File: config.mk
export PLATFORM = asap7
export DESIGN_NAME = mem_port_arbiter_flat
export DESIGN_NICKNAME = d
export VERILOG_FILES = /design/src/rtl/mem_arb_pkg.sv /design/src/rtl/mem_port_arbiter_if.sv /design/src/rtl/mem_arb_starve_guard.sv /design/src/rtl/mem_port_arbiter.sv /design/src/flat_wrapper.sv
export SDC_FILE = /design/constraint.sdc
export NUM_CORES = 1
export LEC_CHECK = 0
export ABC_AREA = 1
export BUFFER_PORTS_ARGS = -buffer_cell BUFx2_ASAP7_75t_R
export CORE_MARGIN = 1
export CORE_UTILIZATION = 35
export CORNER = BC
export CTS_CLUSTER_DIAMETER = 50
export DETAILED_ROUTE_END_ITERATION = 12
export PLACE_DENSITY = 0.92
export SYNTH_ARGS = -nofsm -noshare
export SYNTH_HDL_FRONTEND = slang
export SYNTH_SLANG_ARGS = --single-unit
File: constraint.sdc
# times in ps, capacitances in fF
create_clock -name clk -period 217 [get_ports clk]
set_input_delay 43.4 -clock clk [delete_from_list [all_inputs] [get_ports clk]]
set_output_delay 43.4 -clock clk [all_outputs]
set_load 1 [all_outputs]
File: src/rtl/mem_arb_pkg.sv
// Shared types and defaults for the fetch/data memory port arbiter.
// Latency: n/a (types, constants and a pure helper function only).
// Backpressure: n/a.
package mem_arb_pkg;

    localparam int ADDR_W_DEF   = 10;
    localparam int DATA_W_DEF   = 32;
    localparam int STARVE_CNT_W = 4;

    // Who owns the read data coming back from the RAM next cycle.
    typedef enum logic [1:0] {
        OWN_NONE = 2'd0,
        OWN_IF   = 2'd1,
        OWN_DATA = 2'd2
    } owner_t;

    // Only fetches and loads produce read data; stores and idle cycles do not.
    function automatic owner_t next_owner(input logic if_gnt, input logic d_gnt, input logic d_we);
        if (if_gnt) begin
            return OWN_IF;
        end
        if (d_gnt && !d_we) begin
            return OWN_DATA;
        end
        return OWN_NONE;
    endfunction

endpackage

File: src/rtl/mem_port_arbiter_if.sv
// Bundle of the fetch port, data port and shared RAM port around the arbiter.
// Latency: n/a (wires only).
// Backpressure: requests are held by the master until the matching grant.
interface mem_port_arbiter_if
    import mem_arb_pkg::*;
#(
    parameter int ADDR_W = ADDR_W_DEF,
    parameter int DATA_W = DATA_W_DEF
);
    // fetch port
    logic              if_req;
    logic [ADDR_W-1:0] if_addr;
    logic              if_gnt;
    logic              if_rvalid;
    logic [DATA_W-1:0] if_rdata;
    // data port
    logic              d_req;
    logic              d_we;
    logic [3:0]        d_be;
    logic [ADDR_W-1:0] d_addr;
    logic [DATA_W-1:0] d_wdata;
    logic              d_gnt;
    logic              d_rvalid;
    logic [DATA_W-1:0] d_rdata;
    // shared RAM port
    logic              mem_en;
    logic              mem_we;
    logic [3:0]        mem_be;
    logic [ADDR_W-1:0] mem_addr;
    logic [DATA_W-1:0] mem_wdata;
    logic [DATA_W-1:0] mem_rdata;

    // Core and RAM side: issues requests, returns RAM read data.
    modport master (
        output if_req, if_addr,
        output d_req, d_we, d_be, d_addr, d_wdata,
        output mem_rdata,
        input  if_gnt, if_rvalid, if_rdata,
        input  d_gnt, d_rvalid, d_rdata,
        input  mem_en, mem_we, mem_be, mem_addr, mem_wdata
    );

    // Arbiter side.
    modport slave (
        input  if_req, if_addr,
        input  d_req, d_we, d_be, d_addr, d_wdata,
        input  mem_rdata,
        output if_gnt, if_rvalid, if_rdata,
        output d_gnt, d_rvalid, d_rdata,
        output mem_en, mem_we, mem_be, mem_addr, mem_wdata
    );

endinterface

File: src/rtl/mem_arb_starve_guard.sv
// Counts consecutive data grants while fetch waits; raises force_if at the limit.
// Latency: force_if is registered state, valid the cycle after the limit is reached.
// Backpressure: none; observes grants only. STARVE_LIMIT legal range is 1..15.
module mem_arb_starve_guard
    import mem_arb_pkg::*;
#(
    parameter int STARVE_LIMIT = 4
) (
    input  logic clk,
    input  logic rst_n,
    input  logic if_req,
    input  logic if_gnt,
    input  logic d_gnt,
    output logic force_if
);

    localparam logic [STARVE_CNT_W-1:0] LIMIT = STARVE_CNT_W'(STARVE_LIMIT);

    logic [STARVE_CNT_W-1:0] starve_cnt_q;
    logic [STARVE_CNT_W-1:0] starve_cnt_d;

    // Count data wins over a waiting fetch; any fetch grant or idle fetch clears.
    always_comb begin
        starve_cnt_d = starve_cnt_q;
        if (!if_req || if_gnt) begin
            starve_cnt_d = '0;
        end else if (d_gnt && (starve_cnt_q != LIMIT)) begin
            starve_cnt_d = starve_cnt_q + STARVE_CNT_W'(1);
        end
    end

    // Counter register with synchronous reset.
    always_ff @(posedge clk) begin
        if (!rst_n) begin
            starve_cnt_q <= '0;
        end else begin
            starve_cnt_q <= starve_cnt_d;
        end
    end

    assign force_if = (starve_cnt_q == LIMIT);

endmodule

File: src/rtl/mem_port_arbiter.sv
// Shares one single-port sync RAM between fetch and data ports; optional MEM_ARB_PERF_EN stall counters.
// Latency: grant and RAM access same cycle; read data returns one cycle after grant, tagged to owner.
// Backpressure: one grant per cycle, data first unless fetch has waited STARVE_LIMIT data grants.
module mem_port_arbiter
    import mem_arb_pkg::*;
#(
    parameter int ADDR_W       = ADDR_W_DEF,
    parameter int DATA_W       = DATA_W_DEF,
    parameter int STARVE_LIMIT = 4
) (
    input  logic                 clk,
    input  logic                 rst_n,
    mem_port_arbiter_if.slave    bus
`ifdef MEM_ARB_PERF_EN
    ,
    output logic [31:0]          perf_if_stall,
    output logic [31:0]          perf_d_stall
`endif
);

    logic   if_gnt;
    logic   d_gnt;
    logic   force_if;
    owner_t rd_owner_q;
    owner_t rd_owner_d;

    mem_arb_starve_guard #(
        .STARVE_LIMIT (STARVE_LIMIT)
    ) u_starve_guard (
        .clk      (clk),
        .rst_n    (rst_n),
        .if_req   (bus.if_req),
        .if_gnt   (if_gnt),
        .d_gnt    (d_gnt),
        .force_if (force_if)
    );

    // Grant selection: lone requester wins, data wins ties unless fetch is being starved.
    always_comb begin
        if_gnt = 1'b0;
        d_gnt  = 1'b0;
        if (rst_n) begin
            if (bus.if_req && (!bus.d_req || force_if)) begin
                if_gnt = 1'b1;
            end else if (bus.d_req) begin
                d_gnt = 1'b1;
            end
        end
    end

    // RAM port mirrors whichever requester holds the grant; quiet when nobody does.
    always_comb begin
        bus.mem_en    = 1'b0;
        bus.mem_we    = 1'b0;
        bus.mem_be    = 4'b0000;
        bus.mem_addr  = '0;
        bus.mem_wdata = '0;
        if (if_gnt) begin
            bus.mem_en   = 1'b1;
            bus.mem_addr = bus.if_addr;
        end else if (d_gnt) begin
            bus.mem_en    = 1'b1;
            bus.mem_we    = bus.d_we;
            bus.mem_be    = bus.d_be;
            bus.mem_addr  = bus.d_addr;
            bus.mem_wdata = bus.d_wdata;
        end
    end

    // Tag the read issued this cycle so next cycle's RAM data goes to its owner.
    always_comb begin
        rd_owner_d = next_owner(if_gnt, d_gnt, bus.d_we);
    end

    // Owner register; reset drops any read in flight so it never returns.
    always_ff @(posedge clk) begin
        if (!rst_n) begin
            rd_owner_q <= OWN_NONE;
        end else begin
            rd_owner_q <= rd_owner_d;
        end
    end

    assign bus.if_gnt    = if_gnt;
    assign bus.d_gnt     = d_gnt;
    assign bus.if_rvalid = (rd_owner_q == OWN_IF);
    assign bus.d_rvalid  = (rd_owner_q == OWN_DATA);
    assign bus.if_rdata  = (rd_owner_q == OWN_IF)   ? bus.mem_rdata : '0;
    assign bus.d_rdata   = (rd_owner_q == OWN_DATA) ? bus.mem_rdata : '0;

`ifdef MEM_ARB_PERF_EN
    logic [31:0] perf_if_stall_q;
    logic [31:0] perf_if_stall_d;
    logic [31:0] perf_d_stall_q;
    logic [31:0] perf_d_stall_d;

    // Stall counters: one tick per cycle a port requests without a grant; wrap freely.
    always_comb begin
        perf_if_stall_d = perf_if_stall_q + 32'(bus.if_req && !if_gnt);
        perf_d_stall_d  = perf_d_stall_q  + 32'(bus.d_req && !d_gnt);
    end

    // Stall counter registers with synchronous reset.
    always_ff @(posedge clk) begin
        if (!rst_n) begin
            perf_if_stall_q <= '0;
            perf_d_stall_q  <= '0;
        end else begin
            perf_if_stall_q <= perf_if_stall_d;
            perf_d_stall_q  <= perf_d_stall_d;
        end
    end

    assign perf_if_stall = perf_if_stall_q;
    assign perf_d_stall  = perf_d_stall_q;
`endif

endmodule

File: src/flat_wrapper.sv
// flat-port wrapper written by rule: the top's interface ports become plain ports
module mem_port_arbiter_flat import mem_arb_pkg::*;
#(
    parameter int ADDR_W       = ADDR_W_DEF,
    parameter int DATA_W       = DATA_W_DEF,
    parameter int STARVE_LIMIT = 4
)
  (clk, rst_n, bus_if_req, bus_if_addr, bus_d_req, bus_d_we, bus_d_be, bus_d_addr, bus_d_wdata, bus_mem_rdata, bus_if_gnt, bus_if_rvalid, bus_if_rdata, bus_d_gnt, bus_d_rvalid, bus_d_rdata, bus_mem_en, bus_mem_we, bus_mem_be, bus_mem_addr, bus_mem_wdata);
  mem_port_arbiter_if #(.ADDR_W(ADDR_W), .DATA_W(DATA_W)) bus_i ();
  input  logic clk;
  input  logic rst_n;
  input wire logic [$bits(bus_i.if_req)-1:0] bus_if_req;
  input wire logic [$bits(bus_i.if_addr)-1:0] bus_if_addr;
  input wire logic [$bits(bus_i.d_req)-1:0] bus_d_req;
  input wire logic [$bits(bus_i.d_we)-1:0] bus_d_we;
  input wire logic [$bits(bus_i.d_be)-1:0] bus_d_be;
  input wire logic [$bits(bus_i.d_addr)-1:0] bus_d_addr;
  input wire logic [$bits(bus_i.d_wdata)-1:0] bus_d_wdata;
  input wire logic [$bits(bus_i.mem_rdata)-1:0] bus_mem_rdata;
  output wire logic [$bits(bus_i.if_gnt)-1:0] bus_if_gnt;
  output wire logic [$bits(bus_i.if_rvalid)-1:0] bus_if_rvalid;
  output wire logic [$bits(bus_i.if_rdata)-1:0] bus_if_rdata;
  output wire logic [$bits(bus_i.d_gnt)-1:0] bus_d_gnt;
  output wire logic [$bits(bus_i.d_rvalid)-1:0] bus_d_rvalid;
  output wire logic [$bits(bus_i.d_rdata)-1:0] bus_d_rdata;
  output wire logic [$bits(bus_i.mem_en)-1:0] bus_mem_en;
  output wire logic [$bits(bus_i.mem_we)-1:0] bus_mem_we;
  output wire logic [$bits(bus_i.mem_be)-1:0] bus_mem_be;
  output wire logic [$bits(bus_i.mem_addr)-1:0] bus_mem_addr;
  output wire logic [$bits(bus_i.mem_wdata)-1:0] bus_mem_wdata;
  assign bus_i.if_req = bus_if_req;
  assign bus_i.if_addr = bus_if_addr;
  assign bus_i.d_req = bus_d_req;
  assign bus_i.d_we = bus_d_we;
  assign bus_i.d_be = bus_d_be;
  assign bus_i.d_addr = bus_d_addr;
  assign bus_i.d_wdata = bus_d_wdata;
  assign bus_i.mem_rdata = bus_mem_rdata;
  assign bus_if_gnt = bus_i.if_gnt;
  assign bus_if_rvalid = bus_i.if_rvalid;
  assign bus_if_rdata = bus_i.if_rdata;
  assign bus_d_gnt = bus_i.d_gnt;
  assign bus_d_rvalid = bus_i.d_rvalid;
  assign bus_d_rdata = bus_i.d_rdata;
  assign bus_mem_en = bus_i.mem_en;
  assign bus_mem_we = bus_i.mem_we;
  assign bus_mem_be = bus_i.mem_be;
  assign bus_mem_addr = bus_i.mem_addr;
  assign bus_mem_wdata = bus_i.mem_wdata;
  mem_port_arbiter #(.ADDR_W(ADDR_W), .DATA_W(DATA_W), .STARVE_LIMIT(STARVE_LIMIT)) u_core (.clk(clk), .rst_n(rst_n), .bus(bus_i));
endmodule
==> results of run 1 <==
worst reg2reg max path, stage delays in order, from the launching register on:
cell	delay, ps
DFFHQNx1	46
AND2x4	22
AOI21x1	15
BUFx6f	24
NAND2x1	14
NOR2x1	9
worst max-delay path by stage:
stage | start | cells past startpoint | slack (ps) | endpoint
2_1_floorplan | u_core.u_starve_guard.starve_cnt_q[0]$_SDFFE_PP0P_ | 5 | 45 | bus_mem_addr[6]
3_3_place_gp | bus_d_req | 7 | 18 | bus_mem_addr[3]
3_5_place_dp | bus_d_req | 7 | 14 | bus_mem_addr[5]
4_1_cts | u_core.u_starve_guard.starve_cnt_q[0]$_SDFFE_PP0P_ | 6 | -0.3 | bus_mem_addr[5]
5_1_grt | u_core.u_starve_guard.starve_cnt_q[1]$_SDFFE_PP0P_ | 6 | -7 | bus_mem_addr[5]
6_report | u_core.u_starve_guard.starve_cnt_q[1]$_SDFFE_PP0P_ | 6 | -2 | bus_mem_addr[5]
cells in the mapped netlist:
master	instances	area, um2
OAI21x1	11	1.283
AND2x4	1	0.1458
OA21x2	37	3.776
XOR2x2	2	0.3208
DFFHQNx1	6	1.750
INVx1	4	0.1750
INVx2	2	0.1166
AND3x1	66	5.774
AND2x2	3	0.2624
BUFx2	14	1.021
AO21x1	1	0.08748
NOR2x1	8	0.6998
BUFx6f	6	0.8748
NAND2x2	10	1.458
BUFx3	5	0.4374
AOI21x1	2	0.2333
NAND2x1	6	0.5249
NAND3x1	10	1.604
state kept, by name, indices dropped and copies added, names as in the netlist:
signal	cells
u_core.u_starve_guard.starve_cnt_q	4
u_core.rd_owner_q	2
cell type report:
type	count	area (um2)
clock buffers	3	0.2187
fillers	315	20.57
inverters	6	0.2916
multi-input cells	157	16.17
flip-flops and latches	6	1.750
well taps	56	1.633
repair buffers	219	16.93
per-layer routing:
layer	vias up	global-route usage, %
M1	1072	-
M2	1321	19.36
M3	289	18.75
M4	79	8.163
M5	0	3.832
M6	0	0
M7	-	0
logic make-up (layout without fill, tap and decap cells):
kind of cell    after synthesis  count (layout)
xor+xnor                      2               2
flops                         6               6
simple gates                104             104
compound gates               51              51
buf+inv                      31             228
metrics by stage:
stage / area [um2] / setup slack, ps
floorplan: 20.54 / 44.60
global placement: 35.88 / 17.72
detailed placement: 35.88 / 14.40
CTS: 36.33 / -0.3324
global route: 36.99 / -6.955
finish: 36.99 / -1.569
power breakdown:
| part | internal [mW] | switching (mW) | leakage (nW) |
|---|---|---|---|
| clock network | 0.0184 | 0.0154 | 0.130 |
| logic | 0.102 | 0.0786 | 24.9 |
| registers | 0.0430 | 0.000874 | 0.982 |
timing repair:
action | in CTS | in global routing
setup endpoints to repair | 31 | 48
gates cloned | 0 | 1
pin swaps | 0 | 3
resized for setup | 2 | 35
setup buffers | 2 | 0
hold buffers | 0 | 0
==> run metrics, run 1 <==
result of the run=complete, but fails checks; violations in the final reports=setup timing; Worst-Skew Late Latency=~27 ps; Setup violations, final=18; core occupancy in the finished layout=64.26%; cell at the root of the clock tree=BUFx2; number of non-filler instances in the completed layout=~450; Yosys Warn Count=1; most common library cell in the layout ignoring fill and taps=BUFx2; detailed-route via count=2761; flops & latches, synth=6; remaining global-route overflow=0; overall global routing resource usage=between 10% and 20%; number of H-tree levels=1; TritonCTS clock tree=done; post-synthesis xor/xnor area fraction=1.561%; minimum hold slack=between 20 and 25 ps; FMAX=4575 MHz; post-synthesis average cell area=0.1059 um2; Die X=9.661 um; setup repair after global routing missed its margin=yes; worst reg2reg path endpoint=u_core.u_starve_guard.starve_cnt_q[3]$_SDFFE_PP0P_; Hold Violations, Final=0; average detailed-routed wire length per instance=around 1.9 um; Placed Cells incl. Taps=roughly 440; floorplan die height=slightly below 10 um; Worst R2R Path Depth=5; CP arrival=175 ps; clock-pin slew on the worst setup and hold paths=approximately 10 ps; netlist area before placement=between 20 and 25 um2; fraction of final layout cells sized beyond drive strength 1=around 71%; relative max-transition margin=78.65%; worst path required time=around 170 ps; final slew viol count=0; crit path setup slack, layout=-1.569 ps; synthesized netlist net count=287; DR top layer=M5; post-route fraction of the period consumed by the critical path=100.7%; R2R Path Start=u_core.u_starve_guard.starve_cnt_q[1]$_SDFFE_PP0P_; post-route DRC violation count=0; standard-cell row count=28; Cell variety after synth=18; Endpoint, Worst Hold=u_core.rd_owner_q[1]$_SDFF_PP0_; routed via count divided by cell count=6.177; start point of the worst hold path=bus_d_we; estimated wirelength of the detail-placed design=705.4 um; fraction of the yosys area taken by sequential cells=around 8.5%; total number of clock tree sinks=6; Least-Margin Pin Slew=roughly 70 ps; CTS buffer count=3; Min-Delay Path Depth=2; post-layout power=257.9 uW; largest net degree at the start of global routing=between 40 and 50; Max Buffers Root-to-Sink=2; class of the most critical setup path=register to output pin; highest-count cells in the layout ignoring fill and taps=BUFx2 (179), AND3x1 (66), OA21x2 (37), BUFx3 (37), OAI21x1 (11); Compound-Gate Fraction of Synth Area=26.19%; Max Cap Viol=0; RePlAce Congestion=slightly below 0.6; routed length on M3=between 300 and 400 um; type of element launching the critical path=register; Syn-to-layout area delta=80.06%; number of buffers and inverters on the critical path=2; count of antenna diodes in the layout=0; Detailed Route Iter0 Violations=57; Total Negative Setup Slacks=-14.30 ps; worst clock skew=between 1.5 and 2 ps; area of the die=about 93 um2; PortBufs=208; global-route wire length before repair=1.219 mm; series of cell instances along the critical path=AND2x4 -> AOI21x1 -> BUFx10 -> OAI21x1 -> NAND2x2 -> BUFx2; CP max stage delay=46 ps; Max rail drop VDD=1.664 mV; setup slack of the most critical reg-to-reg path=77 ps; Post-layout nets=486; TritonRoute pass-1 iters=4; family with the most delay on the worst path=flip-flops; highest fanout seen on the critical path=13; Floorplan Core Area=57.56 um2; fraction of the mapped netlist area in adder cells=0%; largest family of logic cells by synthesized area=simple AND/OR/NAND/NOR gates; count of boundary I/O pins=about 210; initial standard-cell utilization of the core=a little over a third; PwrDens=approximately 7000 nW/um2; number of instances in the synthesized netlist=194; leakage power summed over all cells=26.00 nW; DRT M2 WL=roughly 240 um; via count of the first global-routing pass=roughly 2700; simple-gate portion of the synthesized area=a little over 50%; slowest cell on the critical path=DFFHQNx1; M4 wire len=about 180 um; Total Routed Length=833 um; Final Critical Period=between 200 and 250 ps; Critical Path End Type=output pin; final antenna-violating net count=0; path class of the lowest-slack min-delay path=input pin to register
No activity file was read; power rests on OpenSTA's default activity.
==> run 2, diff against run 1 <==
Settings changed: CORE_UTILIZATION 35 to 37, SYNTH_HIERARCHICAL set to 1, SYNTH_MINIMUM_KEEP_SIZE set to 0.
==> run 2 against run 1 <==
  * The flow still finishes with violations (setup timing)
  * Critical path depth up 3
  * Maximum frequency down 5.5%
  * Sequential share of layout area down 0.66 points
  * Total power up 3.8%
  * Combinational power about the same
  * Die area up 5.0%
  * Register-to-register slack worse by 71 ps
  * Worst setup slack worse by 13 ps
  * Clock power up 22%
  * Cell area up 17%
  * Global-route usage up 1.0 points
  * Critical path type unchanged
  * Critical endpoint is now bus_mem_addr[1]
==> run metrics, run 2 <==
routing usage on M2=18.77%; highest-count cells in the layout ignoring fill and taps=BUFx2 (171), AND3x1 (82), BUFx3 (45); routed via count divided by cell count=between 6 and 7; Cell variety after synth=21; area post-placement=slightly below 40 um2; FMAX=roughly 4300 MHz; Max Cap Viol=0; most used flip-flop cell after synthesis=DFFHQNx1; synthesized netlist net count=between 200 and 300; post-layout power=roughly 270 uW; detailed-route via count=a little under 3000; number of H-tree levels=1; post-synthesis average cell area=around 0.11 um2; start point of the worst hold path=bus_d_we; Post-layout nets=roughly 520; violations in the final reports=setup timing; Endpoint, Worst Hold=u_core/rd_owner_q[1]$_SDFF_PP0_; Hold Violations, Final=0; post-route design area=43.38 um2; most used routing layer=M3; overall global routing resource usage=between 10 and 15%; largest family of logic cells by synthesized area=simple AND/OR/NAND/NOR gates; setup repair after global routing missed its margin=yes; Final Critical Period=~230 ps; Max rail drop VDD=1.464 mV; relative max-transition margin=approximately 81%; leading cell types by count after synthesis=AND3x1 (82), AND3x4 (20), NAND2x1 (20), NAND3x1 (20), BUFx2 (18); Detailed Route Iter0 Violations=between 90 and 100; Critical Path End Type=output pin; Post-Place Setup Slack=approximately 12 ps; result of the run=complete, but fails checks; family with the most delay on the worst path=buffers and inverters; netlist area before placement=between 20 and 25 um2; share of Yosys cell area claimed by the top area cell type=a little under a third; Die X=around 10 um; highest fanout seen on the critical path=7; RePlAce Congestion=around 0.54; Global Route M4 Usage=between 5 and 6%; final slew viol count=0; most common library cell in the layout ignoring fill and taps=BUFx2; PwrDens=around 6200 nW/um2; area of the die=97.97 um2; fraction of the mapped netlist area in adder cells=0%; class of the most critical setup path=register to output pin; Floorplan Core Area=59.19 um2; CP max stage delay=slightly below 40 ps; PortBufs=208; Global Route M3 Usage=between 20% and 30%; synth top area cells=AND3x1 (31%), AND3x4 (18%), NAND3x1 (14%); CP arrival=~190 ps; Filler Cell Count=287; leakage power summed over all cells=about 33 nW; flops & latches, synth=6; series of cell instances along the critical path=INVx1 -> NAND2x1 -> NOR2x1 -> OAI21x1 -> BUFx6f -> BUFx6f -> NAND3x1 -> NAND2x1 -> BUFx2; Worst R2R Path Depth=11; TritonCTS clock tree=done; estimated wirelength of the detail-placed design=roughly 770 um; Least-Margin Pin Slew=61.62 ps; core occupancy in the finished layout=approximately three quarters; Min-Delay Path Depth=3; count of antenna diodes in the layout=0; post-synthesis xor/xnor area fraction=0%; R2R Path Start=u_core/u_starve_guard/starve_cnt_q[2]$_SDFFE_PP0P_; Total Routed Length=just under 1 mm; final antenna-violating net count=0; global-route wire length before repair=around 1.4 mm; average detailed-routed wire length per instance=around 2.1 um; total number of clock tree sinks=6; max reg flops=4; hold-fix buffers at CTS=0; Worst-Skew Late Latency=27 ps; floorplan die height=between 9 and 10 um; worst path required time=between 150 and 200 ps; remaining global-route overflow=0; via count of the first global-routing pass=2917; post-route DRC violation count=0; count leader, synth=AND3x1; worst reg2reg path endpoint=u_core/u_starve_guard/starve_cnt_q[1]$_SDFFE_PP0P_; slowest cell on the critical path=DFFHQNx1; fraction of the yosys area taken by sequential cells=under 10%; fraction of final layout cells sized beyond drive strength 1=65.80%; Yosys Warn Count=34; initial standard-cell utilization of the core=between 30 and 40%; clock-pin slew on the worst setup and hold paths=about 11 ps; Syn-to-layout area delta=87.94%; largest net degree at the start of global routing=34; setup slack of the most critical reg-to-reg path=6 ps; type of element launching the critical path=register; Placed Cells incl. Taps=~460; CTS buffer count=3; number of non-filler instances in the completed layout=480; cell at the root of the clock tree=BUFx2; post-route fraction of the period consumed by the critical path=106.6%; path class of the lowest-slack min-delay path=input pin to register; simple-gate portion of the synthesized area=between 70% and 80%; Setup violations, final=48; crit path setup slack, layout=-14.39 ps; Regs by FF count=u_core/u_starve_guard/starve_cnt_q x4, u_core/rd_owner_q x2; Max Buffers Root-to-Sink=2; count of boundary I/O pins=approximately 210; TritonRoute pass-1 iters=3; number of instances in the synthesized netlist=204; worst clock skew=between 1.5 and 2 ps; number of buffers and inverters on the critical path=4; proportion of register bits with asynchronous set or reset after synthesis=0%; Largest Register=u_core/u_starve_guard/starve_cnt_q; standard-cell row count=28; Compound-Gate Fraction of Synth Area=around 2.5%; top cell type by total area after synthesis=AND3x1
run 2: cell types whose count changed in the layout (fill, tap and decap cells not counted), sizes merged, moves of 2 or more:
cell / previous run / this run
AND3: 66 / 103
OAI21: 11 / 3
NAND3: 10 / 20
INV: 6 / 13
NAND2: 16 / 21
XOR2: 2 / 0
BUF: 222 / 244
OA21: 37 / 0
run 2: routing by layer:
layer,vias to the layer above,wire length [um]
M7,-,0
M6,0,0
M5,0,122
M4,127,116
M3,286,468
M2,1420,283
M1,1140,-
run 2: where the power goes:
group          switching, mW  internal [mW]
combinational         0.0818          0.101
clock                 0.0170         0.0242
sequential          0.000575         0.0428
run 2: what timing repair did:
| action | CTS | global route |
|---|---|---|
| endpoints found under the hold margin | 0 | 0 |
| cloned | 1 | 2 |
| pin swaps | 8 | 3 |
| setup endpoints to repair | 48 | 50 |
| gates resized for setup | 57 | 20 |
| setup buffers | 5 | 5 |
run 2: worst reg2reg max path, stage by stage (launching register included):
cell and delay (ps):
DFFHQNx1 39, INVx1 9, NAND2x1 11, NOR2x1 14, INVx1 10, AOI21x1 17
NAND2x1 20, INVx1 12, BUFx3 15, BUFx3 12, NOR2x1 18, AND3x2 24
run 2: kinds of logic (layout without fill, tap and decap cells):
family                 count (synthesis)  count (layout)
AOI/OAI and AO/OA                      5               5
DFF                                    6               6
buffers and inverters                 37             257
and+or+nand+nor                      156             156
run 2: final cells by class:
class                           instances  area (um2)  area share [%]
Clock buffer                            4      0.2916          0.6723
Inverter                               13      0.6124           1.412
Multi-Input combinational cell        161       18.76           43.26
Sequential cell                         6       1.764           4.067
Tap cell                               56       1.633           3.765
Timing Repair Buffer                  240       20.31           46.82
run 2: stage by stage:
step                hold slack (ps)  setup TNS [ps]
floorplan                     46.21               0
detailed placement            55.50               0
finish                        33.95          -405.5
global placement              54.03               0
CTS                           32.27          -321.1
global route                  33.04          -670.4
run 2: worst max path at each step:
stage / from / endpoint / slack, ps / cells after the start
4_1_cts: u_core/u_starve_guard/starve_cnt_q[2]$_SDFFE_PP0P_ / bus_mem_addr[2] / -10 / 8
2_1_floorplan: u_core/u_starve_guard/starve_cnt_q[0]$_SDFFE_PP0P_ / u_core/u_starve_guard/starve_cnt_q[2]$_SDFFE_PP0P_ / 2 / 11
3_5_place_dp: u_core/u_starve_guard/starve_cnt_q[2]$_SDFFE_PP0P_ / bus_mem_wdata[27] / 12 / 7
5_1_grt: u_core/u_starve_guard/starve_cnt_q[2]$_SDFFE_PP0P_ / bus_mem_addr[1] / -21 / 9
3_3_place_gp: u_core/u_starve_guard/starve_cnt_q[2]$_SDFFE_PP0P_ / bus_mem_wdata[22] / 14 / 7
6_report: u_core/u_starve_guard/starve_cnt_q[2]$_SDFFE_PP0P_ / bus_mem_addr[1] / -14 / 9
==> run 3, diff against run 2 <==
Settings changed: CTS_BUF_LIST set to BUFx4_ASAP7_75t_R BUFx8_ASAP7_75t_R.
==> run 3 against run 2 <==
  * The flow still finishes with violations (setup timing)
  * Critical path depth unchanged
  * Register-to-register slack about the same
  * Clock-buffer cell count unchanged
  * Combinational power about the same
  * Total power up 7.0%
  * Critical endpoint unchanged
==> run metrics, run 3 (synthesis results as in run 2) <==
Final Critical Period=234.2 ps; largest net degree at the start of global routing=34; final antenna-violating net count=0; RePlAce Congestion=between 0.5 and 0.6; M4 wire len=114 um; global-route wire length before repair=1.419 mm; routed length on M3=458 um; result of the run=complete, but fails checks; estimated wirelength of the detail-placed design=769.9 um; Max rail drop VDD=roughly 2 mV; CTS buffer count=3; post-route fraction of the period consumed by the critical path=107.9%; Detailed Route Iter0 Violations=about 110; class of the most critical setup path=register to output pin; series of cell instances along the critical path=INVx1 -> NAND2x1 -> NOR2x2 -> OAI21x1 -> BUFx6f -> BUFx6f -> NAND3x1 -> NAND2x1 -> BUFx2; standard-cell row count=28; average detailed-routed wire length per instance=2.019 um; Syn-to-layout area delta=88.82%; area of all sequential standard cells=approximately 1.8 um2; number of buffers and inverters on the critical path=4; Largest Register=u_core/u_starve_guard/starve_cnt_q; Global Route M3 Usage=23.23%; part of the power in registers=about 15%; Max Cap Viol=0; Global Route M4 Usage=between 5 and 6%; highest-count cells in the layout ignoring fill and taps=BUFx2 (171), AND3x1 (82), BUFx3 (42); number of H-tree levels=1; Max Buffers Root-to-Sink=2; floorplan die height=around 9.9 um; Least-Margin Pin Slew=63.45 ps; cell at the root of the clock tree=BUFx4; final slew viol count=0; via count of the first global-routing pass=around 2900; Die X=9.898 um; share of power burned in the clock network=21.1%; Filler Cell Count=slightly below 300; minimum hold slack=approximately 27 ps; path class of the lowest-slack min-delay path=input pin to register; relative max-transition margin=between 80 and 90%; PortBufs=roughly 210; multi-input combinational cell area=18.82 um2; post-route DRC violation count=0; routing usage on M2=18.66%; fraction of power consumed by combinational cells=63.7%; FMAX=roughly 4300 MHz; CP max stage delay=between 30 and 40 ps; fraction of final layout cells sized beyond drive strength 1=66.12%; internal power contribution=around 190 uW; Switch Pwr=around 100 uW; Floorplan Core Area=around 59 um2; crit path setup slack, layout=-17.16 ps; remaining global-route overflow=0; Setup violations, final=50; leakage power summed over all cells=about 33 nW; most used routing layer=M3; routed via count divided by cell count=between 6 and 7; hold-fix buffers at CTS=0; switching fraction of total power=about a third; max reg flops=4; detailed-route via count=2991; Worst-Skew Late Latency=~34 ps; setup repair after global routing missed its margin=yes; TritonRoute pass-1 iters=4; Setup crit start=u_core/u_starve_guard/starve_cnt_q[2]$_SDFFE_PP0P_; violations in the final reports=setup timing; Post-layout nets=about 520; count of antenna diodes in the layout=0; Hold Violations, Final=0; Critical Path End Type=output pin; total number of clock tree sinks=6; type of element launching the critical path=register; slowest cell on the critical path=DFFHQNx1; R2R Path Start=u_core/u_starve_guard/starve_cnt_q[2]$_SDFFE_PP0P_; worst path required time=approximately 170 ps; count of boundary I/O pins=209; post-layout power=286.3 uW; most common library cell in the layout ignoring fill and taps=BUFx2; PwrDens=around 6600 nW/um2; TritonCTS clock tree=done; initial standard-cell utilization of the core=between 30 and 40%; highest fanout seen on the critical path=7; Regs by FF count=u_core/u_starve_guard/starve_cnt_q x4, u_core/rd_owner_q x2; family with the most delay on the worst path=buffers and inverters; DRT M2 WL=~290 um; CP arrival=roughly 190 ps; area of the die=approximately 98 um2; clock-pin slew on the worst setup and hold paths=9 ps; core occupancy in the finished layout=approximately three quarters; overall global routing resource usage=between 10 and 15%; Total Routed Length=971 um; start point of the worst hold path=bus_d_we; worst clock skew=around 0.92 ps
-- run 3: cell count changes in the layout (fill, tap and decap cells not counted), sizes merged --
cell,change
BUF,+1
-- run 3: power groups by stage --
stage / registers (mW) / clock network (mW) / logic, mW
2_1_floorplan: 0.0453 / 0 / 0.0810
3_3_place_gp: 0.0445 / 0 / 0.157
3_5_place_dp: 0.0445 / 0 / 0.159
4_1_cts: 0.0436 / 0.0608 / 0.174
5_1_grt: 0.0435 / 0.0628 / 0.188
6_report: 0.0435 / 0.0605 / 0.182
-- run 3: metal layers --
metal	vias to the layer above	part of all wire, %
M6	0	0
M1	1142	-
M2	1448	29
M7	-	0
M4	123	12
M5	0	11
M3	278	47
-- run 3: layout make-up --
cell class / count / share of cell area [%]
inverter: 13 / 1.405
timing repair buffer: 241 / 46.67
tap: 56 / 3.747
clock buffer: 4 / 0.9368
sequential: 6 / 4.048
multi-input combinational: 161 / 43.19
-- run 3: path summary, 6_finish.rpt --
path / end / slack, ps / cells after the start
worst max-delay path: bus_mem_addr[1] / -17 / 9
worst min-delay path: u_core/rd_owner_q[1]$_SDFF_PP0_ / 27 / 3
worst max register to register: u_core/u_starve_guard/starve_cnt_q[3]$_SDFFE_PP0P_ / 7 / 12
worst min register to register: u_core/u_starve_guard/starve_cnt_q[3]$_SDFFE_PP0P_ / 59 / 3
-- run 3: metrics by stage --
step	instances	setup WS [ps]	instance area, um2	TNS [ps]
2_1_floorplan	204	2.224	23.15	0
3_3_place_gp	463	14.23	39.45	0
3_5_place_dp	463	12.15	39.45	0
4_1_cts	473	-16.16	42.35	-620.0
5_1_grt	481	-22.64	43.58	-888.6
6_report	481	-17.16	43.58	-679.1
-- run 3: timing repair --
action	4_1_cts	5_1_grt
setup endpoints to repair	49	50
setup buffers	5	6
gates resized for setup	58	16
cloned	1	2
pin swaps	9	6
-- run 3: worst reg2reg max path, delay by kind of cell, from the launching register on --
kind	cells	stage delay, ps
buf+inv	5	58
flops	1	39
simple gates	5	72
compound gates	2	33
